===== src/rtl/unsigned_mul_8x8_ha_array_reduce.sv =====
// Final reduction for the approximate 8x8 multipliers: weight-aligns the four
// HA-array rows and sums them into a 16-bit product through a two-stage pipeline.
module unsigned_mul_8x8_ha_array_reduce (
  input  logic        clk,
  input  logic        rst,
  input  logic        in_valid,
  output logic        in_ready,
  input  logic [6:0]  ha_array_0_b,
  input  logic [8:0]  ha_array_0_t,
  input  logic [6:0]  ha_array_1_b,
  input  logic [8:0]  ha_array_1_t,
  input  logic [6:0]  ha_array_2_b,
  input  logic [8:0]  ha_array_2_t,
  input  logic [6:0]  ha_array_3_b,
  input  logic [8:0]  ha_array_3_t,
  output logic        out_valid,
  input  logic        out_ready,
  output logic [15:0] product,
  output logic        ovf
);

  logic [6:0]  b_rows  [4];
  logic [8:0]  t_rows  [4];
  logic [16:0] row_val [4];

  assign b_rows[0] = ha_array_0_b;
  assign b_rows[1] = ha_array_1_b;
  assign b_rows[2] = ha_array_2_b;
  assign b_rows[3] = ha_array_3_b;
  assign t_rows[0] = ha_array_0_t;
  assign t_rows[1] = ha_array_1_t;
  assign t_rows[2] = ha_array_2_t;
  assign t_rows[3] = ha_array_3_t;

  // Row k sits at weight 4^k; its carry vector is one further column pair up.
  generate
    for (genvar gi = 0; gi < 4; gi++) begin : g_row
      assign row_val[gi] = (17'(t_rows[gi]) << (2 * gi))
                         + (17'(b_rows[gi]) << (2 * gi + 2));
    end
  endgenerate

  logic [12:0] p01_next;
  logic [16:0] p23_next;
  logic [16:0] sum_next;

  logic        s1_valid_reg;
  logic [12:0] s1_p01_reg;
  logic [16:0] s1_p23_reg;

  logic        s1_load;
  logic        s2_load;

  assign p01_next = row_val[0][12:0] + row_val[1][12:0];
  assign p23_next = row_val[2] + row_val[3];
  assign sum_next = 17'(s1_p01_reg) + s1_p23_reg;

  assign s2_load  = s1_valid_reg & (~out_valid | out_ready);
  assign in_ready = ~s1_valid_reg | s2_load;
  assign s1_load  = in_valid & in_ready;

  always_ff @(posedge clk) begin
    if (rst) begin
      s1_valid_reg <= 1'b0;
      s1_p01_reg   <= '0;
      s1_p23_reg   <= '0;
      out_valid    <= 1'b0;
      product      <= '0;
      ovf          <= 1'b0;
    end else begin
      if (s1_load) begin
        s1_valid_reg <= 1'b1;
        s1_p01_reg   <= p01_next;
        s1_p23_reg   <= p23_next;
      end else if (s2_load) begin
        s1_valid_reg <= 1'b0;
      end

      // Output register only changes on advance, so a stalled result stays put.
      if (s2_load) begin
        out_valid <= 1'b1;
        product   <= sum_next[15:0];
        ovf       <= sum_next[16];
      end else if (out_ready) begin
        out_valid <= 1'b0;
      end
    end
  end

endmodule


===== config.mk =====
export PLATFORM = ihp-sg13g2
export DESIGN_NAME = unsigned_mul_8x8_ha_array_reduce
export DESIGN_NICKNAME = d
export VERILOG_FILES = /design/src/rtl/unsigned_mul_8x8_ha_array_reduce.sv
export SDC_FILE = /design/constraint.sdc
export NUM_CORES = 1
export LEC_CHECK = 0
export BUFFER_PORTS_ARGS = -buffer_cell sg13g2_buf_2
export CAP_MARGIN = 25
export CORE_UTILIZATION = 40
export CTS_BUF_LIST = sg13g2_buf_16
export DETAILED_ROUTE_END_ITERATION = 6
export PLACE_DENSITY = 0.7
export SLEW_MARGIN = 20
export SYNTH_ARGS = -nofsm -noshare
export SYNTH_HDL_FRONTEND = slang
export SYNTH_SLANG_ARGS = --single-unit

===== constraint.sdc =====
create_clock -name clk -period 4.7 [get_ports clk]
set_input_delay 0.94 -clock clk [delete_from_list [all_inputs] [get_ports clk]]
set_output_delay 0.94 -clock clk [all_outputs]
set_load 0.05 [all_outputs]

==> results of run 1 <==
through the flow:
| stage | worst slack, ns | cells |
|---|---|---|
| 5_1_grt | 1.57 | 690 |
| 3_5_place_dp | 1.63 | 678 |
| 6_report | 1.76 | 690 |
| 2_1_floorplan | 1.95 | 597 |
| 4_1_cts | 1.81 | 690 |
| 3_3_place_gp | 1.73 | 678 |
area by class of cell:
cell class              count  area [µm²]  share of cell area
multi-input cells         470        4720               0.545
flip-flops and latches     45        2200               0.255
repair buffers            102         896               0.103
clock buffers               9         408              0.0471
tie cells                  45         327              0.0377
inverters                  16        87.1              0.0101
clock inverters             3        16.3             0.00189
cells in the final DEF, fill, tap and decap left out, drive strengths merged, types with 10 or more instances in the layout:
| cell | n |
|---|---|
| a21oi | 53 |
| or2 | 11 |
| a21o | 15 |
| inv | 19 |
| xor2 | 20 |
| a22oi | 10 |
| nand3 | 17 |
| buf | 111 |
| and2 | 13 |
| tiehi | 45 |
| nor2 | 69 |
| dfrbpq | 45 |
| o21ai | 47 |
| nor3 | 34 |
| nand2 | 67 |
| xnor2 | 74 |
path summary, 6_finish.rpt:
path                                      start              to  slack, ns  cells past startpoint
worst max register to register    s1_p01_reg[4]             ovf       2.67                     12
worst max-delay path            ha_array_3_t[0]  s1_p23_reg[15]       1.76                     13
worst min register to register       product[5]      product[5]       0.29                      2
worst min-delay path                 product[5]      product[5]       0.29                      2
power groups by stage:
stage	Clock, W	Sequential (W)	Combinational [W]
2_1_floorplan	0	0.000610	0.000277
3_3_place_gp	0	0.000600	0.000357
3_5_place_dp	0	0.000601	0.000368
4_1_cts	0.000406	0.000598	0.000369
5_1_grt	0.000421	0.000602	0.000414
6_report	0.000399	0.000597	0.000368
logic make-up after synthesis:
family | share of synthesized area
other | 0.00101
xor gates and xnor gates | 0.190
DFF | 0.306
and+or+nand+nor | 0.278
buffers and inverters | 0.0366
AOI/OAI and AO/OA | 0.186
muxes | 0.00252
worst reg2reg max path, delay by kind of cell, from the launching register on:
kind | cells | stage delay (ns)
AND/OR/NAND/NOR | 6 | 0.79
AO/OA/AOI/OAI | 5 | 0.77
XOR/XNOR | 1 | 0.12
flip-flops | 1 | 0.22
layer usage:
layer	share of wire	GRT usage
Metal5	0	0
Metal4	0.011	0
Metal3	0.40	0.0936
Metal2	0.59	0.169
synth_stat cells (3+ instances only):
master     n  share of area
a21o_1    15          0.026
dfrbpq_1  45           0.31
inv_1     16          0.012
and2_1    13          0.016
buf_1     19          0.019
and3_1     4         0.0071
nand3_1   17          0.021
or3_1      3         0.0053
nor3_1    34          0.043
a221oi_1   9          0.018
nand2b_1   7         0.0088
nand4_1    3         0.0045
nor2_1    68          0.069
a22oi_1   10          0.015
nand2_1   66          0.067
xor2_1    20          0.040
or2_1     11          0.014
nor4_1     3         0.0045
nor2b_1    7         0.0088
a21oi_1   52          0.066
xnor2_1   74           0.15
o21ai_1   47          0.059
==> flow_summary.yaml, run 1 <==
worst_setup_path:
  critical_path.startpoint_type: "input pin"
  crit_type: "in2reg"
  critPathMaxStageDelay_ns: 0.26
  cp_slowest_cell: "a221oi_1"
  cp-end-kind: "flop"
  path_cells: "buf_2 > a21oi_2 > nor2_1 > o21ai_1 > o21ai_1 > a221oi_1 > nand3_1 > nand2_2 > a221oi_1 > o21ai_1 > nand4_1 > and3_1 > or3_1"
  crit_buf_inv: 1
  critPathRequiredTime_ns: 4.74
  path_max_fanout: 6
  cp.arrival_ns: 2.98
  cpMostUsedCell: "o21ai_1"
  path_delay_family: "compound AO/OA/AOI/OAI gates"
timing:
  max_freq_mhz: 341
  period_share: 0.625
  finalCriticalPeriod_ns: 2.94
  fin_hold_ws_ns: 0.289
  timing.final.hold_violations: 0
  finClkSkew_ns: 0.00465
  slew-limit-headroom: 0.852
  finalSetupViolCount: 0
  rsz0062_at_grt: "false"
  drv_fanout: 0
  tightest_slew_ns: 0.370
  slew_violations: 0
  tns_ns: 0
routing:
  num_vias: 3808
  wl_um: 13300
  post_drt_wl_per_cell_um: 19.3
  first_pass_iters: 5
  wl_metal3_um: 5380
  drt_drc_violations_left: 0
  vias_per_cell: 5.52
  ant_nets: 0
  metal2_length_um: 7810
  drtIter0Drc: 173
  metal4_length_um: 150
clocking:
  cts_made_buffers: 9
  cts_root_buffer: "buf_16"
  clkSinkCount: 45
  cts_tree: "built"
  postCtsSetupBuffers: 0
  htree_levels: 3
  cts.clk_slew.worst_paths_ns: 0.02
  cts_hold_buffers: 0
  cts_resized: 0
  clockBufferDepth: 2
  clk_latency_ns: 0.16
floorplanning:
  tapCellCount: 0
  core_um2: 17700
  die_height_um: 169
  start_util: 0.408
  rows: 35
  dieArea_um2: 28600
  fp.dieW_um: 169
  num_io_pins: 87
layout:
  drive_above_1_share: 0.142
  fillers: 1117
  n_antenna_cell: 0
  largest_reg_flops: 16
  area_delta_synth_final_pct: 20.3
  finish.instance_area_um2: 8660
  fin_util: 0.491
  fin_nets: 757
logic_synthesis:
  synth_area_per_cell_um2: 13.0
  synth_seq_cells: 45
  synth_flop_cell: "dfrbpq_1"
  synth_cells: 553
  yosys_warnings: 1
  syn_area_um2: 7200
  synth_cell_type_count: 32
  ys_seq_area_frac: 0.306
flow_run:
  drv_cap: 0
power_and_ir_drop:
  comb_power_share: 0.270
  ir_worst_vdd_mv: 1.59
  power_w: 0.00136
  netSwitchingPower_w: 0.000352
  p_clk_frac: 0.292
  seq_power_share: 0.438
  p_leak_nw: 593
  swShare: 0.258
  p_int_w: 0.00101
  power.density_nw_per_um2: 158
global_routing:
  grt_pass1_wl_um: 21800
  grt_usage: 0.0636
  grt_overflow: 0
  antenna_found_initial: 0
  grt_pass1_vias: 3863
  grt_max_degree: 9
placed_design:
  hpwl_um: 11100
  place_congestion: 0.522
  port_buffers: 86
  dpl_cell_area_um2: 8240
hold_path:
  holdCritPathClass: "reg2reg"
run_status:
  outcome: "finished, final reports clean"
No activity file was read; power rests on OpenSTA's default activity.
==> run 2, diff against run 1 <==
- PLACE_DENSITY: 0.7 -> 0.73
- clock period: 4.7 -> 2.46 ns (I/O delays scaled with it)
==> flow_summary.yaml, run 2 (synthesis gave the netlist of run 1 again) <==
placed_design:
  place_congestion: 0.519
  port_buffers: 86
  dp.cells: 693
  hpwl_um: 11200
worst_setup_path:
  crit_cells: 14
  cp.arrival_ns: 2.39
  path_delay_family: "compound AO/OA/AOI/OAI gates"
  crit_start: "ha_array_2_t[5]"
  critical_path.startpoint_type: "input pin"
  cp_slowest_cell: "a221oi_1"
  r2r_start: "s1_p01_reg[4]"
  cp-end-kind: "flop"
  critPathRequiredTime_ns: 2.50
  crit_type: "in2reg"
  path_max_fanout: 6
  crit_buf_inv: 2
  r2r_cells: 12
  path_cells: "buf_8 > xor2_1 > xnor2_1 > and3_1 > o21ai_1 > a221oi_1 > a22oi_1 > nand2_2 > a221oi_1 > buf_2 > o21ai_1 > nand4_1 > and3_1 > or3_1"
  critPathMaxStageDelay_ns: 0.26
timing:
  drv_fanout: 0
  finalSetupViolCount: 0
  slew-limit-headroom: 0.864
  tightest_slew_ns: 0.341
  period_share: 0.953
  slew_violations: 0
  finalCriticalPeriod_ns: 2.34
  finClkSkew_ns: 0.00382
  max_freq_mhz: 427
  timing.final.hold_violations: 0
  tns_ns: 0
layout:
  layout.cells.non_filler: 716
  fin_nets: 783
  area_delta_synth_final_pct: 24.0
  final_cell_mix: "buf_2, xnor2_1, nor2_1, nand2_1, a21oi_1"
  drive_above_1_share: 0.145
  final_common_cell: "buf_2"
  n_antenna_cell: 0
  largest_reg_flops: 16
global_routing:
  grt_max_degree: 9
  grt_usage: 0.0638
  grt_pass1_wl_um: 21900
  antenna_found_initial: 0
  grt_pass1_vias: 3898
  grt_overflow: 0
clocking:
  cts_tree: "built"
  htree_levels: 3
  cts_made_buffers: 9
  clk_latency_ns: 0.16
  cts_root_buffer: "buf_16"
  cts_hold_buffers: 0
  clockBufferDepth: 2
  clkSinkCount: 45
  cts.clk_slew.worst_paths_ns: 0.02
floorplanning:
  num_io_pins: 87
  start_util: 0.408
  tapCellCount: 0
  die_height_um: 169
  fp.dieW_um: 169
  core_um2: 17700
  dieArea_um2: 28600
  rows: 35
run_status:
  outcome: "finished, final reports clean"
power_and_ir_drop:
  ir_worst_vdd_mv: 31.0
  p_leak_nw: 586
  power_w: 0.00265
  power.density_nw_per_um2: 297
routing:
  drt_drc_violations_left: 0
  ant_nets: 0
  post_drt_wl_per_cell_um: 19.3
  drtIter0Drc: 187
  wl_um: 13800
  vias_per_cell: 5.53
  first_pass_iters: 4
  num_vias: 3958
hold_path:
  min_from: "s1_p01_reg[2]"
  min_path_cells: 2
  holdCritPathClass: "reg2reg"
flow_run:
  drv_cap: 0
run 2: stage by stage:
step	hold WS (ns)	setup WS, ns	instance area [µm²]	utilization
6_report	0.292	0.116	8930	0.506
5_1_grt	0.303	-0.0874	8930	0.506
4_1_cts	0.295	0.103	8770	0.497
3_5_place_dp	0.288	-0.0672	8350	0.473
3_3_place_gp	0.283	0.0226	8350	0.473
2_1_floorplan	0.273	0.153	7520	-
run 2: final cells by class:
class / count / area (µm²)
Fill cell: 1073 / 8730
Multi-Input combinational cell: 470 / 4760
Sequential cell: 45 / 2200
Timing Repair Buffer: 128 / 1120
Clock buffer: 9 / 408
Tie cell: 45 / 327
Inverter: 16 / 87.1
Clock inverter: 3 / 16.3
run 2: path summary, 6_finish.rpt:
check                         to  slack, ns
setup / recovery  s1_p23_reg[15]       0.12
hold / removal        product[2]       0.29
setup reg to reg             ovf       0.36
hold reg to reg       product[2]       0.29
run 2: routing by layer:
metal / GRT usage / routed length [µm] / vias to the layer above
Metal4: 0 / 275 / 0
Metal3: 0.0942 / 5550 / 54
Metal1: - / - / 2196
Metal2: 0.170 / 8000 / 1708
Metal5: 0 / 0 / -
run 2: worst register-to-register path, stage delays in order, from the launching register on:
cell and delay (ns):
dfrbpq_1 0.22, nand3_1 0.13, a221oi_1 0.23, nor3_1 0.09, o21ai_1 0.23, a221oi_1 0.14, nor3_1 0.25, o21ai_1 0.13
nand3_1 0.07, o21ai_1 0.13, nor3_1 0.15, xnor2_1 0.12, a21oi_1 0.08
run 2: timing repair:
item | CTS | global route
endpoints found under the setup margin | 0 | 4
gates resized for setup | 0 | 6
setup buffers | 0 | 11
run 2: report_power, final:
| part | switching (W) | internal, W |
|---|---|---|
| clock | 0.000221 | 0.000534 |
| combinational | 0.000420 | 0.000334 |
| sequential | 0.0000450 | 0.00110 |
